**config.mk**
```make
export PLATFORM = ihp-sg13g2
export DESIGN_NAME = lfsr_gen
export DESIGN_NICKNAME = d
export VERILOG_FILES = /design/src/rtl/lfsr_gen.sv
export SDC_FILE = /design/constraint.sdc
export NUM_CORES = 1
export LEC_CHECK = 0
export ABC_AREA = 1
export BUFFER_PORTS_ARGS = -buffer_cell sg13g2_buf_2
export CORE_MARGIN = 20
export CORE_UTILIZATION = 56
export CTS_CLUSTER_DIAMETER = 120
export DETAILED_ROUTE_END_ITERATION = 10
export PLACE_DENSITY = 0.84
export RECOVER_POWER = 100
export SLEW_MARGIN = 20
export SYNTH_ARGS = -nofsm -noshare
export SYNTH_HDL_FRONTEND = slang
export SYNTH_SLANG_ARGS = --single-unit
```
**constraint.sdc**
```tcl
create_clock -name CLK -period 2.6 [get_ports CLK]
set_clock_uncertainty 0.1 [all_clocks]
set_input_delay 0.52 -clock CLK [delete_from_list [all_inputs] [get_ports CLK]]
set_output_delay 0.52 -clock CLK [all_outputs]
set_load 0.02 [all_outputs]
```
**src/rtl/lfsr_gen.sv**
```systemverilog
// ---------------------------------------------------------------------------
// lfsr_gen
//
// Parametrised linear-feedback shift register generator with run-time
// Fibonacci/Galois selection, synchronous load, all-zero lockup recovery and
// period measurement.
//
// Parameters
//   WIDTH  state width in bits (3..32)
//   TAPS   Fibonacci tap mask; feedback is the XOR of the masked state bits
//   GPOLY  Galois polynomial without the x^WIDTH term (bit 0 must be 1)
//   SEED   reset, lockup-recovery and wrap-reference value (non-zero)
//
// Ports
//   CLK       clock, rising edge
//   RESET     asynchronous active-low reset
//   EN        advance the LFSR one step this cycle
//   LOAD      synchronous load of LOAD_VAL (wins over EN)
//   LOAD_VAL  value written by LOAD
//   GALOIS    0 = Fibonacci step, 1 = Galois step (sampled on every step)
//   O         current LFSR state
//   WRAP      one-cycle pulse when the state has just returned to SEED
//   LOCKUP    one-cycle pulse when recovery from the all-zero state occurred
//   COUNT     steps since the last load, wrap or lockup
//   PERIOD    last measured period, latched together with WRAP
//
// All outputs come straight from registers; there is no combinational path
// from any input to any output.
// ---------------------------------------------------------------------------
module lfsr_gen #(
   parameter int unsigned WIDTH = 8,
   parameter logic [31:0] TAPS  = 32'h0000_00B8,
   parameter logic [31:0] GPOLY = 32'h0000_001D,
   parameter logic [31:0] SEED  = 32'h0000_0001
) (
   input  logic             CLK,
   input  logic             RESET,
   input  logic             EN,
   input  logic             LOAD,
   input  logic [WIDTH-1:0] LOAD_VAL,
   input  logic             GALOIS,
   output logic [WIDTH-1:0] O,
   output logic             WRAP,
   output logic             LOCKUP,
   output logic [WIDTH-1:0] COUNT,
   output logic [WIDTH-1:0] PERIOD
);

   // Parameters are declared 32 bits wide so the defaults fit any WIDTH;
   // only the low WIDTH bits are meaningful.
   localparam logic [WIDTH-1:0] TAPS_W  = TAPS[WIDTH-1:0];
   localparam logic [WIDTH-1:0] GPOLY_W = GPOLY[WIDTH-1:0];
   localparam logic [WIDTH-1:0] SEED_W  = SEED[WIDTH-1:0];
   localparam logic [WIDTH-1:0] ZERO_W  = {WIDTH{1'b0}};
   localparam logic [WIDTH-1:0] ONE_W   = {{(WIDTH-1){1'b0}}, 1'b1};

   // Even-parity helper: XOR reduction of a WIDTH-bit vector.
   function automatic logic parity_of(input logic [WIDTH-1:0] vec);
      logic acc;
      acc = 1'b0;
      for (int i = 0; i < int'(WIDTH); i++) begin
         acc = acc ^ vec[i];
      end
      return acc;
   endfunction

   // Fibonacci step: shift left, newest bit enters at bit 0.
   function automatic logic [WIDTH-1:0] fib_step(input logic [WIDTH-1:0] cur);
      return {cur[WIDTH-2:0], parity_of(cur & TAPS_W)};
   endfunction

   // Galois step: shift left, fold the polynomial in when the MSB falls out.
   function automatic logic [WIDTH-1:0] gal_step(input logic [WIDTH-1:0] cur);
      return {cur[WIDTH-2:0], 1'b0} ^ ({WIDTH{cur[WIDTH-1]}} & GPOLY_W);
   endfunction

   logic [WIDTH-1:0] state_r;
   logic [WIDTH-1:0] count_r;
   logic [WIDTH-1:0] period_r;
   logic             wrap_r;
   logic             lockup_r;

   logic [WIDTH-1:0] step_s;
   logic [WIDTH-1:0] state_nxt_s;
   logic [WIDTH-1:0] count_nxt_s;
   logic [WIDTH-1:0] period_nxt_s;
   logic             wrap_nxt_s;
   logic             lockup_nxt_s;

   // Candidate next state for a normal step under the currently selected mode.
   always_comb begin
      step_s = state_r;
      if (GALOIS) begin
         step_s = gal_step(state_r);
      end else begin
         step_s = fib_step(state_r);
      end
   end

   // Next-state selection: LOAD, then step, then hold.
   always_comb begin
      state_nxt_s  = state_r;
      count_nxt_s  = count_r;
      period_nxt_s = period_r;
      wrap_nxt_s   = 1'b0;
      lockup_nxt_s = 1'b0;
      if (LOAD) begin
         state_nxt_s = LOAD_VAL;
         count_nxt_s = ZERO_W;
      end else if (EN) begin
         if (state_r == ZERO_W) begin
            // All-zero is a fixed point of both rules; recover to SEED.
            state_nxt_s  = SEED_W;
            count_nxt_s  = ZERO_W;
            lockup_nxt_s = 1'b1;
         end else if (step_s == SEED_W) begin
            // Returned to the reference value: this step closes one period.
            state_nxt_s  = step_s;
            count_nxt_s  = ZERO_W;
            period_nxt_s = count_r + ONE_W;
            wrap_nxt_s   = 1'b1;
         end else begin
            state_nxt_s = step_s;
            count_nxt_s = count_r + ONE_W;
         end
      end else begin
         state_nxt_s = state_r;
         count_nxt_s = count_r;
      end
   end

   // State, counters and pulse registers.
   always_ff @(posedge CLK or negedge RESET) begin
      if (!RESET) begin
         state_r  <= SEED_W;
         count_r  <= ZERO_W;
         period_r <= ZERO_W;
         wrap_r   <= 1'b0;
         lockup_r <= 1'b0;
      end else begin
         state_r  <= state_nxt_s;
         count_r  <= count_nxt_s;
         period_r <= period_nxt_s;
         wrap_r   <= wrap_nxt_s;
         lockup_r <= lockup_nxt_s;
      end
   end

   assign O      = state_r;
   assign COUNT  = count_r;
   assign PERIOD = period_r;
   assign WRAP   = wrap_r;
   assign LOCKUP = lockup_r;

endmodule
```
==> qor.yml, run 1 <==
outcome: "finished, final reports clean"
drv_cap: 0
routed_via_density: 5.62
numPlacedInstances: 199
drcViolationCount: 0
sum_of_negative_setup_slack_ns: 0
yosysSeqAreaShare_pct: 53.1
cts.clk_slew.worst_paths_ns: 0.07
globalRouteOverflowTotal: 0
final.period_utilization_pct: 61.2
synthesis.area_per_instance_um2: 15.3
holdCritPathClass: "reg2reg"
max-slew-margin-rel_pct: 87.2
detailedPlacementHpwl_mm: 3.78
wirelength_mm: 4.54
areaGrowthSynthToFinish_pct: 14.8
yosys-mux-area-fraction_pct: 0
post_synthesis_net_count: 170
path_class: "in2reg"
yosys.cell_count.top_type: "sg13g2_nand2_1"
leakage_nw: 81.1
cell_area_after_layout_mm2: 0.00276
synthesis.instances: 157
synth_xor_xnor_area_share_pct: 6.65
dr_total_vias: 1157
synthTopCellsByCount: "sg13g2_nand2_1 (69), sg13g2_dfrbpq_1 (26), sg13g2_nand3_1 (10)"
placed_cell_area_mm2: 0.00277
worst_ir_drop_vdd_v: 0.00364
synth-seq-cells: 26
synth.top_cells.by_area: "sg13g2_dfrbpq_1 (53%), sg13g2_nand2_1 (21%), sg13g2_nand3_1 (3.8%), sg13g2_xnor2_1 (3.6%), sg13g2_xor2_1 (3.0%)"
clock_latency_ns: 0.21
final_layout_size_suffix_gt1_share_pct: 11.7
tightest_slew_ns: 0.320
hold_viol_final: 0
die_w_um: 105
htreeDepth: 2
synth-simple-area-share_pct: 32.8
cts.sink_count: 26
numCtsBuffers: 5
post-route-worst-setup-slack_ns: 1.01
final-instance-count-excl-fill: 206
whs_ns: 0.202
ys_types: 22
setup_viol_count_final: 0
start_util_pct: 60.8
gp_routability_congestion: 0.574
buffer_ports.inserted: 38
grt_start_max_net_pins: 9
die_h_um: 105
synth.top_cell.area_share_pct: 53.1
avgRoutedWirePerCell_um: 22.1
antenna_left: 0
ios: 39
root_buffer: "sg13g2_buf_2"
timing.critical_path.to_type: "register"
design.final.nets: 219
largest_family_of_logic_cells_by_synthesized_area: "simple AND/OR/NAND/NOR gates"
global_route_total_usage_across_every_layer_pct: 6.23
grt_pass1_vias: 1187
placement_rows: 16
synth.yosys.warnings: 1
first_drt_iteration_drcs: 78
yosys.area.top_type: "sg13g2_dfrbpq_1"
most_frequently_used_flop_master_after_synthesis: "sg13g2_dfrbpq_1"
crit_fanout: 8
maxClockFrequency_mhz: 629
die-area_mm2: 0.0111
post_cts.resized_instances: 0
grt_first_pass_wirelength_mm: 7.44
postCtsSetupBuffers: 0
num_tap_cells: 0
fraction_of_the_mapped_netlist_area_in_compound_gates_pct: 3.85
drv_fanout: 0
max_slew_violation_count: 0
power.total_mw: 0.778
antenna_found_initial: 0
worst_ep_arrival_time_ns: 1.59
power_density_mw_per_mm2: 282
tritoncts_clock_tree: "done"
max-clock-path-buffers: 2
final_util_pct: 69.8
cts.hold.buffers_added: 0
firstDrtPassIters: 4
place_worst_setup_slack_ns: 0.871
antenna_cells: 0
worstPathRequired_ns: 2.60
netlist_area_mm2: 0.00240
period_needed_ns: 1.59
startpoint_type: "input pin"
rsz0062_at_grt: "false"
core_mm2: 0.00395
worst max-delay path: stages:
cell and delay (ns):
sg13g2_buf_1 0.09, sg13g2_nand2_1 0.11, sg13g2_xnor2_1 0.14, sg13g2_nand3_1 0.11, sg13g2_nor2_1 0.14, sg13g2_nand3_1 0.30
sg13g2_nand2_1 0.10, sg13g2_nand2_1 0.06
where the power goes:
| part | internal (mW) | switching (mW) |
|---|---|---|
| Sequential | 0.557 | 0.0151 |
| Combinational | 0.0318 | 0.0516 |
| Clock | 0.0410 | 0.0819 |
placed cells by master (no fill, tap or decap):
cell | Yosys | final
sg13g2_nor2b_2 | 2 | 2
sg13g2_and2_1 | 1 | 1
sg13g2_xor2_1 | 5 | 5
sg13g2_a21oi_1 | 1 | 2
sg13g2_dfrbpq_1 | 26 | 26
sg13g2_nor3_2 | 1 | 1
sg13g2_nand2_2 | 4 | 3
sg13g2_xnor2_1 | 6 | 6
sg13g2_inv_1 | 9 | 11
sg13g2_nor2_1 | 3 | 4
sg13g2_buf_2 | 1 | 14
sg13g2_nand2_1 | 69 | 70
sg13g2_nor2b_1 | 3 | 3
sg13g2_nand2b_1 | 1 | 1
sg13g2_nand3_1 | 10 | 10
sg13g2_inv_2 | 1 | 1
sg13g2_buf_1 | 1 | 36
sg13g2_nor2_2 | 4 | 3
sg13g2_a22oi_1 | 3 | 3
sg13g2_o21ai_1 | 4 | 4
registers in the layout, summed over array words and instances, names as in the netlist:
| name | count |
|---|---|
| WRAP | 1 |
| PERIOD | 8 |
| LOCKUP | 1 |
| O | 8 |
| COUNT | 8 |
metal layers:
layer / track usage (%) / wire length (um) / part of all wire, % / vias to the layer above
Metal1: - / - / - / 605
Metal2: 15.8 / 2240 / 49 / 513
Metal3: 9.63 / 2090 / 46 / 39
Metal4: 0.312 / 212 / 4.7 / 0
Metal5: 0 / 0 / 0 / -
kinds of logic after synthesis:
logic type	count (synthesis)
buffers and inverters	13
AOI/OAI and AO/OA	9
and+or+nand+nor	98
xor gates and xnor gates	11
DFF	26
cell type report:
class	count	area [um^2]
multi-input combinational	118	1030
clock buffer	5	45.4
fill	221	1190
clock inverter	2	10.9
sequential	26	1270
timing repair buffer	45	343
inverter	10	56.2
path summary, 6_finish.rpt:
path	to	slack, ns	depth (start not counted)	startpoint
max	PERIOD[4]	1.01	8	GALOIS
min	PERIOD[1]	0.20	2	PERIOD[1]
max reg2reg	PERIOD[4]	1.10	7	O[7]
min reg2reg	PERIOD[1]	0.20	2	PERIOD[1]
max in group asynchronous	PERIOD[6]	1.41	3	RESET
min in group asynchronous	COUNT[3]	0.47	1	RESET
Note: power is estimated with default switching activity, not from simulation.
==> run 2, diff against run 1 <==
--- a/config.mk
+++ b/config.mk
@@ -8,10 +8,10 @@
 export ABC_AREA = 1
 export BUFFER_PORTS_ARGS = -buffer_cell sg13g2_buf_2
 export CORE_MARGIN = 20
-export CORE_UTILIZATION = 56
+export CORE_UTILIZATION = 52
 export CTS_CLUSTER_DIAMETER = 120
 export DETAILED_ROUTE_END_ITERATION = 10
-export PLACE_DENSITY = 0.84
+export PLACE_DENSITY = 0.79
 export RECOVER_POWER = 100
 export SLEW_MARGIN = 20
 export SYNTH_ARGS = -nofsm -noshare
==> constraint.sdc (replaced) <==
create_clock -name CLK -period 1.5 [get_ports CLK]
set_clock_uncertainty 0.1 [all_clocks]
set_input_delay 0.3 -clock CLK [delete_from_list [all_inputs] [get_ports CLK]]
set_output_delay 0.3 -clock CLK [all_outputs]
set_load 0.02 [all_outputs]
==> qor.yml, run 2 (same netlist as run 1, synthesis figures left out) <==
grt_start_max_net_pins: 9  # unchanged
hold_viol_final: 0  # unchanged
antenna_left: 0  # unchanged
grt_pass1_vias: 1151  # -3.0%
firstDrtPassIters: 5  # +1
avgRoutedWirePerCell_um: 22.0  # -0.33%
power_density_mw_per_mm2: 484  # +72%
wirelength_mm: 4.59  # +1.1%
antenna_cells: 0  # unchanged
startpoint_type: "register"
die_h_um: 108  # +2.3%
core_mm2: 0.00435  # +10%
reg2reg_depth: 8  # +1
routed_via_density: 5.50  # -2.1%
globalRouteOverflowTotal: 0  # unchanged
power.internal_mw: 1.09  # +74%
design.final.nets: 222  # +1.4%
final_common_cell: "sg13g2_nand2_1"
tritoncts_clock_tree: "done"
cts.sink_count: 26  # unchanged
antenna_found_initial: 0  # unchanged
worst_ir_drop_vdd_v: 0.00280  # -23%
worst_hold_startpoint: "LOAD_VAL[4]"
post_cts.resized_instances: 0  # unchanged
comb_power_share_pct: 10.9  # +0.2 points
root_buffer: "sg13g2_buf_2"
clock_latency_ns: 0.20  # about the same
numCtsBuffers: 5  # unchanged
htreeDepth: 2  # unchanged
placement_rows: 17  # +1
most-common-layout-cells: "sg13g2_nand2_1 (70), sg13g2_buf_1 (37), sg13g2_dfrbpq_1 (25), sg13g2_buf_2 (16), sg13g2_inv_1 (11)"
sequentialPowerShare_pct: 73.3  # -0.2 points
outcome: "finished, final reports clean"
max-slew-margin-rel_pct: 91.1  # +3.8 points
worst_ep_arrival_time_ns: 1.31  # -0.28 ns
worstReg2RegStart: "O[3]"
timing.critical_path.to_type: "register"
endpoint_of_the_worst_hold_timing_path: "O[4]"
worstPathRequired_ns: 1.48  # -1.12 ns
holdCritPathClass: "in2reg"
routed-wl-metal4_um: 186  # -12%
drv_fanout: 0  # unchanged
wl_metal2_mm: 2.44  # +8.8%
setup_viol_count_final: 0  # unchanged
path_class: "reg2reg"
rsz0062_at_grt: "false"
crit_fanout: 8  # unchanged
maxClockFrequency_mhz: 753
period_needed_ns: 1.33
cts.clk_slew.worst_paths_ns: 0.08  # about the same
max_slew_violation_count: 0  # unchanged
final_layout_size_suffix_gt1_share_pct: 13.9  # +2.2 points
first_drt_iteration_drcs: 79  # +1.3%
gp_routability_congestion: 0.530  # -7.7%
postCtsSetupBuffers: 0  # unchanged
drcViolationCount: 0  # unchanged
final.period_utilization_pct: 88.6
global_route_total_usage_across_every_layer_pct: 5.78  # -0.45 points
areaGrowthSynthToFinish_pct: 16.3
max-clock-path-buffers: 2  # unchanged
drv_cap: 0  # unchanged
ios: 39  # unchanged
start_util_pct: 55.2  # -5.6 points
power.switching_fraction_pct: 19.1  # about the same
tightest_slew_ns: 0.224  # -0.0957 ns
p_clk_share_pct: 15.7  # about the same
dr_total_vias: 1149  # -0.69%
metal3WireLength_mm: 1.97  # -5.8%
power.total_mw: 1.35  # +74%
r2r-end: "PERIOD[0]"
buffer_ports.inserted: 38  # unchanged
num_tap_cells: 0  # unchanged
die_w_um: 108  # +2.3%
setup.reg_to_reg.worst_slack_ns: 0.17  # -0.93 ns
sum_of_negative_setup_slack_ns: 0  # unchanged
grt_first_pass_wirelength_mm: 7.18  # -3.6%
detailedPlacementHpwl_mm: 3.75  # -0.69%
cts.hold.buffers_added: 0  # unchanged
die-area_mm2: 0.0117  # +4.7%
leakage_nw: 106  # +31%
net-switching-power_mw: 0.258  # +74%
timing.hold.worst_path_depth: 3  # +1
run 2: layout make-up:
type	count	area, um^2
Clock buffer	5	45.4
Clock inverter	2	10.9
Fill cell	240	1560
Inverter	10	56.2
Multi-Input combinational cell	118	1040
Sequential cell	26	1280
Timing Repair Buffer	48	368
run 2: how the worst max path moves through the flow:
| stage | startpoint | endpoint | depth (start not counted) |
|---|---|---|---|
| after floorplan | O[7] | PERIOD[1] | 8 |
| after global placement | GALOIS | PERIOD[0] | 10 |
| after detailed placement | GALOIS | PERIOD[0] | 10 |
| after CTS | O[7] | PERIOD[0] | 9 |
| after global routing | O[5] | PERIOD[0] | 9 |
| final | O[3] | PERIOD[0] | 8 |
run 2: power groups by stage:
stage	clock, mW	sequential (mW)	combinational [mW]
6_report	0.212	0.992	0.148
5_1_grt	0.242	0.994	0.164
4_1_cts	0.220	0.991	0.157
3_5_place_dp	0	1.01	0.156
3_3_place_gp	0	1.01	0.153
2_1_floorplan	0	1.02	0.0748
run 2: routing by layer:
| layer | up-vias | share of wire (%) | track usage [%] |
|---|---|---|---|
| Metal5 | - | 0 | 0 |
| Metal4 | 0 | 4.0 | 0 |
| Metal2 | 506 | 53 | 15.0 |
| Metal3 | 30 | 43 | 8.87 |
| Metal1 | 613 | - | - |
run 2: through the flow:
stage | hold slack, ns | utilization [%] | cells | area [um^2] | worst slack (ns)
after global placement | 0.186 | 64.1 | 202 | 2790 | 0.140
after global routing | 0.157 | 64.2 | 209 | 2790 | 0.0359
after floorplan | 0.215 | - | 157 | 2400 | 0.339
final | 0.179 | 64.2 | 209 | 2790 | 0.172
after detailed placement | 0.186 | 64.1 | 202 | 2790 | 0.0810
after CTS | 0.171 | 65.4 | 209 | 2840 | 0.145
run 2: critical path, cell delays in order, from the launching register on:
cell             delay (ns)
sg13g2_dfrbpq_1        0.27
sg13g2_xnor2_1         0.13
sg13g2_a21oi_1         0.14
sg13g2_nor2_2          0.12
sg13g2_nand2_1         0.09
sg13g2_nor2_2          0.06
sg13g2_buf_1           0.16
sg13g2_nand2_1         0.09
sg13g2_nand2_1         0.04
==> run 3, diff against run 2 <==
--- a/config.mk
+++ b/config.mk
@@ -8,10 +8,10 @@
 export ABC_AREA = 1
 export BUFFER_PORTS_ARGS = -buffer_cell sg13g2_buf_2
 export CORE_MARGIN = 20
-export CORE_UTILIZATION = 52
+export CORE_UTILIZATION = 30
 export CTS_CLUSTER_DIAMETER = 120
 export DETAILED_ROUTE_END_ITERATION = 10
-export PLACE_DENSITY = 0.79
+export PLACE_DENSITY = 0.49
 export RECOVER_POWER = 100
 export SLEW_MARGIN = 20
 export SYNTH_ARGS = -nofsm -noshare
==> qor.yml, run 3 (same netlist as run 1, synthesis figures left out) <==
final.period_utilization_pct: 86.6  # -2.0 points
endpoint_of_the_worst_hold_timing_path: "PERIOD[0]"
numCtsBuffers: 5  # unchanged
placement_rows: 22  # +5
final.fill_count: 513  # +110%
max-slew-margin-rel_pct: 91.3  # +0.23 points
metal3WireLength_mm: 2.23  # +13%
rsz0062_at_grt: "false"
timing.critical_path.to_type: "register"
leakage_nw: 291  # +170%
max-clock-path-buffers: 2  # unchanged
timing.hold.worst_path_depth: 2  # -1
reg2reg_depth: 9  # +1
global_route_total_usage_across_every_layer_pct: 4.43  # -1.4 points
wirelength_mm: 4.95  # +7.7%
grt_start_max_net_pins: 9  # unchanged
areaGrowthSynthToFinish_pct: 17.5
buffer_ports.inserted: 38  # unchanged
routed_via_density: 5.43  # -1.3%
outcome: "finished, final reports clean"
wl_metal2_mm: 2.69  # +10%
grt_pass1_vias: 1267  # +10%
worstReg2RegStart: "O[7]"
core_mm2: 0.00742  # +71%
power.total_mw: 1.42  # +4.9%
setup.reg_to_reg.worst_slack_ns: 0.20  # +0.03 ns
maxClockFrequency_mhz: 770  # +2.3%
firstDrtPassIters: 4  # -1
die_h_um: 129  # +20%
start_util_pct: 32.3  # -23 points
cts.sink_count: 26  # unchanged
die-area_mm2: 0.0168  # +44%
final_layout_size_suffix_gt1_share_pct: 12.9  # -1.0 points
gp_routability_congestion: 0.479  # -9.6%
detailedPlacementHpwl_mm: 3.99  # +6.3%
power_density_mw_per_mm2: 503  # +3.9%
cts.clk_slew.worst_paths_ns: 0.05  # -0.03 ns
worstPathRequired_ns: 1.48  # about the same
most-common-layout-cells: "sg13g2_nand2_1 (70), sg13g2_buf_1 (38), sg13g2_dfrbpq_1 (25), sg13g2_inv_1 (11), sg13g2_buf_2 (11)"
max_slew_violation_count: 0  # unchanged
drv_fanout: 0  # unchanged
startpoint_type: "register"
grt_first_pass_wirelength_mm: 8.01  # +12%
tritoncts_clock_tree: "done"
htreeDepth: 2  # unchanged
first_drt_iteration_drcs: 54  # -32%
setup_viol_count_final: 0  # unchanged
ios: 39  # unchanged
root_buffer: "sg13g2_buf_4"
design.final.nets: 223  # +0.45%
path_class: "reg2reg"
drcViolationCount: 0  # unchanged
holdCritPathClass: "reg2reg"
antenna_left: 0  # unchanged
final_common_cell: "sg13g2_nand2_1"
period_needed_ns: 1.30  # -0.0302 ns
crit_fanout: 8  # unchanged
worst_ir_drop_vdd_v: 0.00307  # +9.6%
tightest_slew_ns: 0.219  # -0.00573 ns
antenna_found_initial: 0  # unchanged
die_w_um: 129  # +20%
routed-wl-metal4_um: 29  # -84%
avgRoutedWirePerCell_um: 23.6  # +7.2%
worst_ep_arrival_time_ns: 1.28  # -0.03 ns
dr_total_vias: 1140  # -0.78%
sum_of_negative_setup_slack_ns: 0  # unchanged
clock_latency_ns: 0.19  # about the same
antenna_cells: 0  # unchanged
r2r-end: "PERIOD[1]"
postCtsSetupBuffers: 0  # unchanged
drv_cap: 0  # unchanged
num_tap_cells: 0  # unchanged
globalRouteOverflowTotal: 0  # unchanged
worst_hold_startpoint: "PERIOD[0]"
hold_viol_final: 0  # unchanged
## run 3: cell count changes in the layout (fill, tap and decap cells not counted), sizes merged
cell and change:
buf +1
## run 3: repair_timing
item / 4_1_cts / 5_1_grt
setup endpoints to repair: 0 / 1
hold buffers: 0 / 0
gates resized for setup: 0 / 1
## run 3: how the worst max path moves through the flow
stage,start,end,slack (ns),cells after the start
final,O[7],PERIOD[1],0.20,9
after global routing,O[3],PERIOD[1],0.05,8
after CTS,O[7],PERIOD[4],0.14,9
after detailed placement,GALOIS,PERIOD[4],0.07,10
after global placement,GALOIS,PERIOD[4],0.14,10
after floorplan,O[7],PERIOD[1],0.34,8
## run 3: per-stage QoR
step,area (um^2),util (%),instances,setup WS [ns],hold slack [ns]
6_report,2820,38.0,210,0.202,0.192
5_1_grt,2820,38.0,210,0.0529,0.200
4_1_cts,2880,38.8,210,0.141,0.193
3_5_place_dp,2790,37.6,203,0.0696,0.184
3_3_place_gp,2790,37.6,203,0.137,0.182
2_1_floorplan,2400,-,157,0.339,0.215
## run 3: layout make-up
| cell class | instances | area (um^2) | area share [%] |
|---|---|---|---|
| inverters | 10 | 56.2 | 1.99 |
| clock buffers | 5 | 72.6 | 2.57 |
| flip-flops and latches | 26 | 1280 | 45.2 |
| multi-input cells | 118 | 1030 | 36.5 |
| repair buffers | 49 | 376 | 13.3 |
| clock inverters | 2 | 10.9 | 0.386 |
## run 3: critical path, cell delays in order, from the launching register on
cell and delay (ns):
sg13g2_dfrbpq_2 0.25, sg13g2_nand2_2 0.09, sg13g2_xnor2_1 0.11, sg13g2_nand3_1 0.11, sg13g2_nor2_2 0.10, sg13g2_nand2_1 0.07, sg13g2_nor2_1 0.08, sg13g2_buf_1 0.16
sg13g2_nand2_1 0.08, sg13g2_nand2_1 0.04
## run 3: per-layer routing
metal   up-vias  global-route usage (%)  part of all wire [%]
Metal4        0                       0                  0.59
Metal5        -                       0                     0
Metal1      621                       -                     -
Metal3        7                    7.10                    45
Metal2      512                    11.1                    54
## run 3: power by group
| group | internal, mW | switching [mW] |
|---|---|---|
| Combinational | 0.0570 | 0.0908 |
| Clock | 0.127 | 0.143 |
| Sequential | 0.973 | 0.0274 |
